--- src/rtl/fifo_pkg.sv ---
// Shared sizing helpers and storage reset value for the fifo slice.
package fifo_pkg;

  // Index width for a given entry count; pointers carry one extra wrap bit.
  function automatic int fifo_clog2(input int n);
    int r;
    r = 0;
    for (int unsigned v = 1; v < n; v = v << 1) r++;
    return r;
  endfunction

  function automatic int ptr_bits(input int depth);
    return fifo_clog2(depth) + 1;
  endfunction

  localparam logic STORE_RST_VAL = 1'b0;

endpackage

--- src/rtl/fifo_reg_we.sv ---
// WIDTH-bit storage row assembled from single-bit enable flops.
module reg_we
  import fifo_pkg::*;
#(
  parameter int WIDTH = 32
) (
  input  logic             clk,
  input  logic             rst_aL,
  input  logic             we,
  input  logic [WIDTH-1:0] d,
  output logic [WIDTH-1:0] q
);

  for (genvar i = 0; i < WIDTH; i++) begin : g_bit
    logic bit_q;
    always_ff @(posedge clk or negedge rst_aL) begin
      if (!rst_aL)  bit_q <= STORE_RST_VAL;
      else if (we)  bit_q <= d[i];
    end
    assign q[i] = bit_q;
  end

endmodule

--- src/rtl/fifo.sv ---
// Circular valid/ready FIFO built from enable-gated rows.
// Optional FIFO_COUNT_EN adds an occupancy output port.
module fifo
  import fifo_pkg::*;
#(
  parameter  int DEPTH = 8,
  parameter  int WIDTH = 32,
  localparam int PTR_W = fifo_clog2(DEPTH)
) (
  input  logic             clk,
  input  logic             rst_aL,
  input  logic             enq_valid,
  output logic             enq_ready,
  input  logic [WIDTH-1:0] enq_data,
  output logic             deq_valid,
  input  logic             deq_ready,
  output logic [WIDTH-1:0] deq_data,
  output logic             full,
  output logic             empty
`ifdef FIFO_COUNT_EN
  ,
  output logic [PTR_W:0]   count
`endif
);

  localparam logic [PTR_W:0] PTR_ONE = {{PTR_W{1'b0}}, 1'b1};

  logic [PTR_W:0]   head_ptr, tail_ptr;
  logic [PTR_W-1:0] head_idx, tail_idx;
  logic             enq_fire, deq_fire;
  logic [DEPTH-1:0] row_we;
  logic [WIDTH-1:0] rows [DEPTH];

  assign head_idx = head_ptr[PTR_W-1:0];
  assign tail_idx = tail_ptr[PTR_W-1:0];

  assign empty = (head_ptr == tail_ptr);
  assign full  = (head_idx == tail_idx) && (head_ptr[PTR_W] != tail_ptr[PTR_W]);

  // Ready/valid depend only on registered pointers: no bypass in either direction.
  assign enq_ready = !full;
  assign deq_valid = !empty;
  assign enq_fire  = enq_valid && enq_ready;
  assign deq_fire  = deq_valid && deq_ready;

  always_comb begin
    row_we = '0;
    if (enq_fire) row_we[tail_idx] = 1'b1;
  end

  for (genvar r = 0; r < DEPTH; r++) begin : g_row
    reg_we #(.WIDTH(WIDTH)) u_row (
      .clk    (clk),
      .rst_aL (rst_aL),
      .we     (row_we[r]),
      .d      (enq_data),
      .q      (rows[r])
    );
  end

  always_ff @(posedge clk or negedge rst_aL) begin
    if (!rst_aL) begin
      head_ptr <= '0;
      tail_ptr <= '0;
    end else begin
      if (enq_fire) tail_ptr <= tail_ptr + PTR_ONE;
      if (deq_fire) head_ptr <= head_ptr + PTR_ONE;
    end
  end

  assign deq_data = rows[head_idx];

`ifdef FIFO_COUNT_EN
  assign count = tail_ptr - head_ptr;
`endif

endmodule

--- config.mk ---
export PLATFORM = ihp-sg13g2
export DESIGN_NAME = fifo
export DESIGN_NICKNAME = d
export VERILOG_FILES = /design/src/rtl/fifo_pkg.sv /design/src/rtl/fifo_reg_we.sv /design/src/rtl/fifo.sv
export SDC_FILE = /design/constraint.sdc
export NUM_CORES = 1
export LEC_CHECK = 0
export BUFFER_PORTS_ARGS = -buffer_cell sg13g2_buf_2
export CORE_MARGIN = 18
export CORE_UTILIZATION = 48
export DETAILED_ROUTE_END_ITERATION = 10
export PLACE_DENSITY_LB_ADDON = 0.1
export SKIP_LAST_GASP = 1
export SLEW_MARGIN = 10
export SYNTH_ARGS = -nofsm -noshare
export SYNTH_HDL_FRONTEND = slang
export SYNTH_HIERARCHICAL = 1
export SYNTH_SLANG_ARGS = --single-unit
--- constraint.sdc ---
create_clock -name clk -period 1.6 [get_ports clk]
set_input_delay 0.24 -clock clk [delete_from_list [all_inputs] [get_ports clk]]
set_output_delay 0.24 -clock clk [all_outputs]
set_load 0.01 [all_outputs]
After elaboration in Yosys (flattened, before gate mapping):

Cells that the tools add are included.

* flip-flop bits (word level): 264
* input bits: 36
* output and inout port bits: 36
* word-level logic and storage cells: 279

* add/subtract/negate cells: 2
* order comparisons: 3
* eq/ne operators: 3
* mux-type cells: 6
* bitwise logic cells: 1
* reduce and logical (&&, ||, !) cells: 6

Operators by type and width (count)
* binary-select mux 32 bit (select 3 bit): 1
* two-way mux 32 bit: 2
* adder 4 x 1 -> 4 bit, second input constant: 2
* two-way mux 8 bit: 1
* == test 4 bit: 1
* greater-or-equal comparator 4 bit, second input constant: 1
* logical AND 1 bit: 4
* less-than comparator 3 x 4 -> 1 bit, second input constant: 1
* NOT 3 -> 4 bit: 1
* demux 1 bit (select 3 bit): 1
* == test 3 bit: 1
* greater-or-equal comparator 3 x 1 -> 1 bit, second input constant: 1
* zero test 1 bit: 2
* two-way mux 1 bit: 1
* != test 1 bit: 1

Logic depth before layout (Yosys ltp):

Gate-level depths: netlist of run 1.

* word-level depth: 5
* mapped depth: 9
* gate-level depth less buffers: 5

Hierarchy:

The synthesis of run 1 kept the hierarchy.

By module, submodules not included
* reg_we: instances 8, cells an instance 100, area an instance 2565.6 sq um, sequential area each 1567.6 sq um
* fifo: instances 1, cells an instance 176, area an instance 4238.4 sq um, sequential area each 391.9 sq um

Least setup slack after synthesis of run 1:

No wires, ideal clock.

* path type: reg-to-reg
* from: register head_ptr[2]
* to: register g_row[0].u_row.g_bit[10].bit_q
* setup time: 122 ps
* data arrival time: 1226 ps
* required time: 1478 ps
* slack: 252 ps
* stages on the path, launching flop included: 10
* buffers on the path: 4
* period minus slack after synthesis: 1348 ps
* path through: dfrbpq_1 > buf_8 > xnor2_1 > nand4_1 > buf_4 > nand2b_1 > nor3_1 > buf_16 > buf_16 > mux2_1

* cells in the longest elaborated chain, start to end: 5

Ends and longest elaborated chain
* start, declared: line fifo.sv:28 `logic [PTR_W:0] head_ptr, tail_ptr;`
* start signal, assigned: line fifo.sv:67 `if (deq_fire) head_ptr <= head_ptr + PTR_ONE;`
* == test 3 bit: line fifo.sv:38 `assign full = (head_idx == tail_idx) && (head_ptr[PTR_W] != tail_ptr[PTR_W]);`
* logical AND 1 bit: line fifo.sv:38
* zero test 1 bit: line fifo.sv:41 `assign enq_ready = !full;`
* net enq_ready: line fifo.sv:13 `output logic enq_ready,`
* logical AND 1 bit: line fifo.sv:43 `assign enq_fire = enq_valid && enq_ready;`
* two-way mux 8 bit: line fifo.sv:48 `if (enq_fire) row_we[tail_idx] = 1'b1;`
* net row_we[0]: line fifo.sv:31 `logic [DEPTH-1:0] row_we;`
* end signal, assigned: line fifo_reg_we.sv:18 `else if (we) bit_q <= d[i];`
* end, declared: line fifo_reg_we.sv:15 `logic bit_q;`

The timed path passes the listed nets, and every way through them passes these cells.
A chain may end at the register's enable or synchronous reset.

Worst setup path after layout of run 1:

* from: register head_ptr[0]
* to: output deq_data[1]

* cells in the longest elaborated chain, start to end: 4

Ends and longest elaborated chain
* NOT 3 -> 4 bit (not written as such): line fifo.sv:71 `assign deq_data = rows[head_idx];`
* binary-select mux 32 bit (select 3 bit): line fifo.sv:71
* two-way mux 32 bit (not written as such) (2 in series): line fifo.sv:71
* end, declared: line fifo.sv:17 `output logic [WIDTH-1:0] deq_data,`

No other way between the ends. The select of a mux whose other input is x is not followed.

==> results.py, run 1 <==
metrics = {
    "place": {
        "dp_slack_ns": -0.08150,
        "place.gp.congestion": 0.4633,
        "place_hpwl_mm": 28.98,
        "portBuffers": 71,
    },
    "yosys": {
        "yosysSeqAreaShare": 0.5223,
        "yosysMostFrequentCell": "mux2_1",
        "netlist-cell-type-count": 23,
        "ys_top_cells_by_area": "dfrbpq_1 52%, mux2_1 20%, mux4_1 9.8%, buf_1 7.7%, buf_16 5.9%",
        "synth_nets": 1012,
        "netlist_top_cells_count": "274 x mux2_1, 264 x dfrbpq_1, 262 x buf_1, 64 x mux4_1, 32 x buf_16",
        "synthMuxAreaShare": 0.3121,
        "synthFlopType": "dfrbpq_1",
        "yosysTopAreaCellShare": 0.5223,
        "avgSynthCellArea_um2": 25.37,
        "yosys_warnings": 11,
        "synthSimpleGateAreaFrac": 0.009525,
        "synth_compound_area_frac": 0.001246,
        "synth_area_um2": 24760,
        "syn_inst": 976,
        "synth_top_area_cell": "dfrbpq_1",
        "synth_xor_xnor_area_share": 0.006448,
        "synth_comb_area_leader": "multiplexers",
        "ys_seq_elements": 264,
    },
    "clock_network": {
        "tritoncts": "done",
        "cts_buffer_depth": 3,
        "insertion_delay_ns": 0.30,
        "clock_sinks": 264,
        "htreeDepth": 3,
        "cts_made_buffers": 42,
        "path_clk_slew_ns": 0.02,
        "cts_root_buf": "buf_8",
    },
    "worst_setup_path": {
        "worstSetupPathType": "reg -> out",
        "slowest_delay_ns": 0.24,
        "worstPathCellList": "buf_4 -> buf_4 -> mux4_1 -> mux2_1 -> buf_2",
        "worstSetupStartpointType": "flip-flop",
        "cpMaxStageDelayCell": "mux4_1",
        "cpMostUsedCell": "buf_4",
        "critPathMaxFanout": 6,
        "cp.arrival_ns": 1.28,
        "endpoint_kind": "output pin",
        "required_ns": 1.36,
        "crit_family": "buffers and inverters",
        "crit_buf_inv": 3,
    },
    "pwr": {
        "clockPowerShare": 0.202,
        "p_int_uw": 23260,
        "powerDensity_nw_per_um2": 1168,
        "ir_drop_uv": 17400,
        "power.net_switching_uw": 6409,
        "finalPower_uw": 29670,
        "seq_power_share": 0.494,
        "pwr-share-comb": 0.303,
        "leakage_uw": 1.799,
        "p_sw_frac": 0.2160,
    },
    "global_route": {
        "grt_max_degree": 9,
        "grt_pass1_wl_mm": 60.29,
        "grt_pass1_vias": 7569,
        "grtUsageTotal": 0.07561,
        "antenna_found_initial": 0,
        "overflow": 0,
    },
    "timing": {
        "finalMaxSlewViolations": 0,
        "post-route-min-period_ns": 1.522,
        "worstMarginPinSlew_ns": 0.3009,
        "layout_setup_ws_ns": 0.07815,
        "drv_fanout": 0,
        "final_hold_viol_count": 0,
        "hold_ws_ns": 0.1619,
        "fin_crit_sh": 0.9512,
        "max_freq_mhz": 657.1,
        "rsz0062_at_grt": "true",
        "skew_ns": 0.007736,
        "setup_viol": 0,
        "slew_headroom": 0.8800,
    },
    "layout": {
        "num_antenna_cells": 0,
        "synthToLayoutAreaGrowth_pct": 2.601,
        "nFillCells": 2565,
        "fin_util": 0.5028,
        "nets": 950,
        "layout-drive-gt1-share": 0.2350,
    },
    "drt": {
        "wl_per_cell_um": 43.37,
        "post-route-drc-count": 0,
        "wl_metal2_mm": 21.75,
        "drt-initial-drc-count": 203,
        "dr.pass1.iters": 4,
        "metal3_length_mm": 17.91,
        "ant_nets": 0,
        "finalWirelength_mm": 39.86,
        "wl_metal4_um": 199,
        "vias_per_cell": 7.206,
        "num_vias": 6622,
        "top_layer_used": "Metal4",
    },
    "floorplan": {
        "core_um2": 50530,
        "num_rows": 59,
        "ios": 72,
        "n_tap_cell": 0,
        "die_width_um": 263.1,
        "start_util": 0.4901,
        "dieArea_um2": 69240,
        "die_h_um": 263.1,
    },
    "status": {
        "status": "finished, final reports clean",
    },
    "worst_hold_path": {
        "holdCritPathClass": "in -> reg",
    },
    "run": {
        "drv_cap": 0,
    },
}
[what timing repair did]
item                       in CTS  in global routing
gates cloned                    0                  0
setup buffers                   2                  6
hold buffers                    0                  0
setup endpoints to repair      92                 54
resized for setup              36                 21
pin swaps                       1                  0
[power by group through the flow]
| stage | Clock (uW) | Sequential, uW | Combinational [uW] |
|---|---|---|---|
| after floorplan | 0 | 14200 | 8410 |
| after global placement | 0 | 14600 | 8710 |
| after detailed placement | 0 | 14700 | 8810 |
| after CTS | 6060 | 14700 | 9010 |
| after global routing | 6280 | 14900 | 9690 |
| final | 6010 | 14700 | 9000 |
[layout make-up]
cell class | instances | area (um^2) | area share
flip-flops and latches | 264 | 12940 | 0.5092
multi-input cells | 394 | 8176 | 0.3218
repair buffers | 209 | 2252 | 0.08862
clock buffers | 49 | 2027 | 0.07977
inverters | 3 | 16.33 | 0.0006427
[final timing paths]
check	from	end	slack, ns	depth (start not counted)
worst max-delay path	head_ptr[0]$_DFFE_PN0P_	deq_data[1]	0.08	5
worst min-delay path	deq_ready	head_ptr[0]$_DFFE_PN0P_	0.16	3
worst max register to register	head_ptr[0]$_DFFE_PN0P_	g_row[7].u_row/g_bit[17].bit_q$_DFFE_PN0P_	0.12	7
worst min register to register	g_row[1].u_row/g_bit[23].bit_q$_DFFE_PN0P_	g_row[1].u_row/g_bit[23].bit_q$_DFFE_PN0P_	0.31	1
max in group asynchronous	rst_aL	g_row[0].u_row/g_bit[4].bit_q$_DFFE_PN0P_	0.80	4
min in group asynchronous	rst_aL	g_row[4].u_row/g_bit[27].bit_q$_DFFE_PN0P_	0.24	1
[routing by layer]
metal,GRT usage,vias up
Metal5,0,-
Metal4,0.0005617,0
Metal3,0.1248,33
Metal2,0.1829,3231
Metal1,-,3358
[per-stage QoR]
step	area (um^2)	setup TNS, ns	cells
global route	25410	-0.003175	919
global placement	23050	0	862
floorplan	24760	0	976
detailed placement	23050	-3.149	862
finish	25410	0	919
CTS	25240	-1.174	913
[cell usage in the layout, fill, tap and decap left out, drive strengths merged, types with 2 or more instances in the layout]
master / synthesis / final
mux2: 290 / 290
dfrbpq: 264 / 264
buf: 315 / 258
mux4: 64 / 64
xnor2: 10 / 10
nand4: 6 / 6
nand2: 5 / 5
nor2: 5 / 5
inv: 3 / 3
nand3: 3 / 3
nor3: 3 / 3
nand2b: 2 / 2
[flip-flops by register name, summed over array words and instances (netlist names)]
| name | cells |
|---|---|
| head_ptr | 4 |
| tail_ptr | 4 |
| g_row.u_row/g_bit.bit_q | 256 |
[worst min-delay path, delay by kind of cell]
kind,cells,cell delay (ns)
buffers and inverters,1,0.08
xor gates and xnor gates,1,0.06
and+or+nand+nor,1,0.05
[logic make-up (layout without fill, tap and decap cells)]
| logic type | Yosys count | in the layout |
|---|---|---|
| AOI/OAI and AO/OA | 3 | 3 |
| xor gates and xnor gates | 11 | 11 |
| and+or+nand+nor | 26 | 26 |
| muxes | 354 | 354 |
| DFF | 264 | 264 |
| buffers and inverters | 318 | 261 |
No activity file was read; power rests on OpenSTA's default activity.
==> run 2: changes to the inputs <==
Settings changed: SETUP_SLACK_MARGIN set to 0.4.
Clock period 1.6 ns to 1.9 ns, I/O delays scaled along.
==> run 2 against run 1 <==
  * Clock power down 16%
  * Critical path depth up 1
  * Sequential share of layout area down 1.5 points
  * Cell area up 3.0%
  * Non-clock buffer count up 32
  * Setup slack better by 0.26 ns
  * Clock skew up 0.0020 ns
  * Combinational power down 8.4%
  * Via count up 2.9%
  * Global-route usage up 0.16 points
  * Critical path type unchanged
==> results.py, run 2 (synthesis gave the netlist of run 1 again) <==
metrics = {
    "status": {
        "status": "finished, final reports clean",
    },
    "clock_network": {
        "cts_made_buffers": 42,
        "insertion_delay_ns": 0.30,
        "htreeDepth": 3,
        "cts_buffer_depth": 3,
        "clock_sinks": 264,
        "tritoncts": "done",
        "path_clk_slew_ns": 0.03,
        "cts_root_buf": "buf_8",
        "hold_buffers": 0,
    },
    "worst_setup_path": {
        "slowest_delay_ns": 0.25,
        "cp.arrival_ns": 1.27,
        "cpMostUsedCell": "buf_2",
        "cpMaxStageDelayCell": "dfrbpq_2",
        "crit_buf_inv": 4,
        "required_ns": 1.62,
        "crit_family": "buffers and inverters",
        "worstPathCellList": "buf_2 -> buf_8 -> buf_16 -> mux4_1 -> mux2_1 -> buf_2",
        "endpoint_kind": "output pin",
        "worstSetupStartpointType": "flip-flop",
        "worstSetupPathType": "reg -> out",
        "critPathMaxFanout": 6,
    },
    "global_route": {
        "antenna_found_initial": 0,
        "overflow": 0,
        "grt_max_degree": 9,
        "grt_pass1_vias": 7585,
        "grt_pass1_wl_mm": 61.49,
        "grtUsageTotal": 0.07721,
    },
    "timing": {
        "fin_crit_sh": 0.8199,
        "worstMarginPinSlew_ns": 0.2539,
        "setup_viol": 0,
        "layout_setup_ws_ns": 0.3422,
        "rsz0062_at_grt": "true",
        "final_hold_viol_count": 0,
        "slew_headroom": 0.8988,
        "post-route-min-period_ns": 1.558,
        "max_freq_mhz": 641.9,
        "skew_ns": 0.009764,
        "drv_fanout": 0,
        "finalMaxSlewViolations": 0,
        "fin_setup_tns_ns": 0,
    },
    "floorplan": {
        "die_width_um": 263.1,
        "dieArea_um2": 69240,
        "start_util": 0.4901,
        "n_tap_cell": 0,
        "ios": 72,
        "die_h_um": 263.1,
        "num_rows": 59,
        "core_um2": 50530,
    },
    "drt": {
        "dr.pass1.iters": 4,
        "finalWirelength_mm": 40.49,
        "vias_per_cell": 7.166,
        "post-route-drc-count": 0,
        "drt-initial-drc-count": 318,
        "num_vias": 6815,
        "ant_nets": 0,
        "wl_per_cell_um": 42.58,
    },
    "place": {
        "portBuffers": 71,
        "place_hpwl_mm": 28.87,
        "place.gp.congestion": 0.4603,
        "dp_slack_ns": 0.1664,
    },
    "layout": {
        "final_cell_mix": "272 x mux2_1, 257 x dfrbpq_1, 100 x buf_2",
        "synthToLayoutAreaGrowth_pct": 5.730,
        "largest_register_ffs": 256,
        "num_antenna_cells": 0,
        "largest_register": "g_row.u_row/g_bit.bit_q",
        "layout-drive-gt1-share": 0.2576,
        "layout_commonest_cell": "mux2_1",
        "nFillCells": 2513,
        "reg_top3": "g_row.u_row/g_bit.bit_q x256, head_ptr x4, tail_ptr x4",
        "nets": 982,
    },
    "worst_hold_path": {
        "holdCritPathClass": "in -> reg",
    },
    "pwr": {
        "powerDensity_nw_per_um2": 981.1,
        "ir_drop_uv": 13910,
        "leakage_uw": 1.770,
    },
    "run": {
        "drv_cap": 0,
    },
}
[run 2: layout make-up]
type	instances	area [um^2]	share of cell area
Multi-Input combinational cell	394	8208	0.3135
Sequential cell	264	12950	0.4945
Timing Repair Buffer	241	2977	0.1137
Inverter	3	23.59	0.0009009
Clock buffer	49	2027	0.07741
[run 2: final timing paths]
| check | start | endpoint | slack [ns] | cells past startpoint |
|---|---|---|---|---|
| worst max-delay path | head_ptr[0]$_DFFE_PN0P_ | deq_data[29] | 0.34 | 6 |
| worst min-delay path | deq_ready | head_ptr[2]$_DFFE_PN0P_ | 0.22 | 3 |
| worst max register to register | head_ptr[0]$_DFFE_PN0P_ | g_row[3].u_row/g_bit[24].bit_q$_DFFE_PN0P_ | 0.40 | 10 |
| worst min register to register | head_ptr[2]$_DFFE_PN0P_ | head_ptr[2]$_DFFE_PN0P_ | 0.31 | 1 |
| max in group asynchronous | rst_aL | g_row[5].u_row/g_bit[20].bit_q$_DFFE_PN0P_ | 0.92 | 4 |
| min in group asynchronous | rst_aL | g_row[5].u_row/g_bit[26].bit_q$_DFFE_PN0P_ | 0.42 | 2 |
[run 2: routing by layer]
layer,vias to the layer above,track usage,share of wire,wire length (um)
Metal1,3429,-,-,-
Metal2,3315,0.1966,0.55,22190
Metal3,67,0.1200,0.44,17830
Metal4,4,0.0001872,0.011,452
Metal5,-,0,0.00035,14
[run 2: power breakdown]
group          internal, uW  total (uW)  switching (uW)
registers             11400       12400            1010
logic                  5380        8240            2850
clock network          3390        5070            1670
total                 20200       25700            5530
[run 2: through the flow]
step	instance area (um^2)	instances	utilization	hold WS [ns]	total power [uW]
6_report	26180	951	0.5182	0.2199	25690
5_1_grt	26180	951	0.5182	0.1975	26760
4_1_cts	25750	929	0.5096	0.1946	25550
3_5_place_dp	22810	863	0.4514	0.3093	19650
3_3_place_gp	22810	863	0.4514	0.3078	19510
2_1_floorplan	24760	976	-	0.2967	19020
[run 2: worst min-delay path: cells and delay by family]
family / cells / cell delay [ns]
buffers and inverters: 1 / 0.09
AND/OR/NAND/NOR: 1 / 0.06
XOR/XNOR: 1 / 0.05
[run 2: timing repair]
item	4_1_cts	5_1_grt
pin swaps	4	12
endpoints found under the setup margin	216	250
gates resized for setup	109	41
setup buffers	17	22
==> run 3: changes to the inputs <==
Clock period 1.9 ns to 1.45 ns, I/O delays scaled along.
==> run 3 against run 2 <==
  * The run now ends with setup timing unresolved
  * Utilization rose by 3.3 points
  * Cell area up 6.4%
  * Global-route usage about the same
  * Total power up 35%
  * Non-clock buffer count up 25
  * Setup slack got worse by 0.42 ns
  * Via count shrank 0.21%
  * Sequential share of layout area fell by 3.0 points
  * Clock-buffer cell count stayed put
  * Flip-flop and latch count unchanged
  * Die area stayed put
  * Clock power increased by 31%
  * Highest routed layer is now Metal4
==> results.py, run 3 (synthesis gave the netlist of run 1 again) <==
metrics = {
    "status": {
        "status": "finished with violations",
        "violations": "setup timing",
    },
    "drt": {
        "vias_per_cell": 6.968,
        "finalWirelength_mm": 40.72,
        "wl_metal2_mm": 22.34,
        "metal3_length_mm": 18.04,
        "post-route-drc-count": 0,
        "num_vias": 6801,
        "ant_nets": 0,
        "dr.pass1.iters": 4,
        "wl_metal4_um": 330,
        "wl_per_cell_um": 41.72,
        "drt-initial-drc-count": 251,
    },
    "layout": {
        "reg_top3": "g_row.u_row/g_bit.bit_q x256, head_ptr x4, tail_ptr x4",
        "synthToLayoutAreaGrowth_pct": 12.52,
        "nFillCells": 2410,
        "design_area_um2": 27860,
        "largest_register_ffs": 256,
        "largest_register": "g_row.u_row/g_bit.bit_q",
        "num_antenna_cells": 0,
        "final_cell_mix": "273 x mux2_1, 259 x dfrbpq_1, 115 x buf_2",
        "layout_commonest_cell": "mux2_1",
        "fin_util": 0.5515,
        "nets": 1007,
        "layout-drive-gt1-share": 0.3074,
    },
    "clock_network": {
        "htreeDepth": 3,
        "tritoncts": "done",
        "path_clk_slew_ns": 0.02,
        "cts_buffer_depth": 3,
        "insertion_delay_ns": 0.30,
        "cts_root_buf": "buf_8",
        "clock_sinks": 264,
        "cts_made_buffers": 42,
    },
    "worst_setup_path": {
        "critPathMaxFanout": 8,
        "worstSetupStartpointType": "flip-flop",
        "endpoint_kind": "flip-flop",
        "cp.arrival_ns": 1.71,
        "worstSetupPathType": "reg -> reg",
        "required_ns": 1.63,
    },
    "global_route": {
        "grt_pass1_vias": 7755,
        "grt_max_degree": 9,
        "antenna_found_initial": 0,
        "grt_pass1_wl_mm": 61.26,
        "grtUsageTotal": 0.07712,
        "overflow": 0,
    },
    "timing": {
        "slew_headroom": 0.9045,
        "setup_viol": 121,
        "layout_setup_ws_ns": -0.07963,
        "finalMaxSlewViolations": 0,
        "hold_ws_ns": 0.1624,
        "drv_fanout": 0,
        "worstMarginPinSlew_ns": 0.2396,
        "final_hold_viol_count": 0,
        "max_freq_mhz": 653.8,
        "fin_crit_sh": 1.055,
        "rsz0062_at_grt": "true",
        "post-route-min-period_ns": 1.530,
        "skew_ns": 0.005164,
        "fin_setup_tns_ns": -5.076,
    },
    "pwr": {
        "p_sw_frac": 0.2134,
        "leakage_uw": 1.717,
        "p_int_uw": 27270,
        "pwr-share-comb": 0.342,
        "powerDensity_nw_per_um2": 1244,
        "power.net_switching_uw": 7399,
        "ir_drop_uv": 11370,
        "clockPowerShare": 0.191,
        "seq_power_share": 0.467,
    },
    "place": {
        "place_hpwl_mm": 28.04,
        "place.gp.congestion": 0.4701,
        "portBuffers": 71,
        "place_area_um2": 23380,
        "dp_slack_ns": -0.03381,
    },
    "floorplan": {
        "die_h_um": 263.1,
        "num_rows": 59,
        "ios": 72,
        "dieArea_um2": 69240,
        "start_util": 0.4901,
        "die_width_um": 263.1,
        "core_um2": 50530,
        "n_tap_cell": 0,
    },
    "worst_hold_path": {
        "holdCritPathClass": "in -> reg",
    },
    "run": {
        "drv_cap": 0,
    },
}
[run 3: metal layers]
| metal | GRT usage | part of all wire |
|---|---|---|
| Metal4 | 0.0006241 | 0.0081 |
| Metal3 | 0.1253 | 0.44 |
| Metal2 | 0.1890 | 0.55 |
| Metal5 | 0 | 0 |
[run 3: worst paths after layout]
path / start / to / slack (ns) / depth (start not counted)
setup / recovery: head_ptr[1]$_DFFE_PN0P_ / g_row[0].u_row/g_bit[17].bit_q$_DFFE_PN0P_ / -0.08 / 12
hold / removal: enq_data[22] / g_row[6].u_row/g_bit[22].bit_q$_DFFE_PN0P_ / 0.16 / 2
setup reg to reg: head_ptr[1]$_DFFE_PN0P_ / g_row[0].u_row/g_bit[17].bit_q$_DFFE_PN0P_ / -0.08 / 12
hold reg to reg: g_row[5].u_row/g_bit[17].bit_q$_DFFE_PN0P_ / g_row[5].u_row/g_bit[17].bit_q$_DFFE_PN0P_ / 0.31 / 1
max in group asynchronous: rst_aL / g_row[2].u_row/g_bit[19].bit_q$_DFFE_PN0P_ / 0.83 / 4
min in group asynchronous: rst_aL / g_row[5].u_row/g_bit[29].bit_q$_DFFE_PN0P_ / 0.26 / 2
[run 3: per-stage QoR]
| stage | std cells | total power, uW |
|---|---|---|
| finish | 976 | 34670 |
| global route | 976 | 36050 |
| CTS | 956 | 34300 |
| detailed placement | 862 | 26050 |
| global placement | 862 | 25840 |
| floorplan | 976 | 24990 |
[run 3: worst max-delay path, stage by stage (launching register included)]
cell      delay, ns
dfrbpq_2       0.20
xnor2_1        0.14
nand4_1        0.09
buf_2          0.09
buf_1          0.09
buf_8          0.08
nand2b_2       0.07
buf_1          0.09
nor3_2         0.12
buf_8          0.12
buf_16         0.08
buf_16         0.07
mux2_1         0.16
[run 3: timing repair]
item	CTS	global route
hold endpoints to repair	0	0
hold buffers	0	0
setup buffers	45	20
pin swaps	11	13
gates resized for setup	149	35
setup endpoints to repair	297	300
[run 3: power groups by stage]
stage          clock network [uW]  logic, uW  registers (uW)
6_report                     6620      11900           16200
5_1_grt                      6930      12700           16500
4_1_cts                      6680      11400           16200
3_5_place_dp                    0       9820           16200
3_3_place_gp                    0       9780           16100
2_1_floorplan                   0       9350           15600
[run 3: cell type report]
class | instances | area [um^2] | share of cell area
timing repair buffer | 266 | 4658 | 0.1672
clock buffer | 49 | 2027 | 0.07274
sequential | 264 | 12940 | 0.4645
inverter | 3 | 21.77 | 0.0007814
multi-input combinational | 394 | 8216 | 0.2948
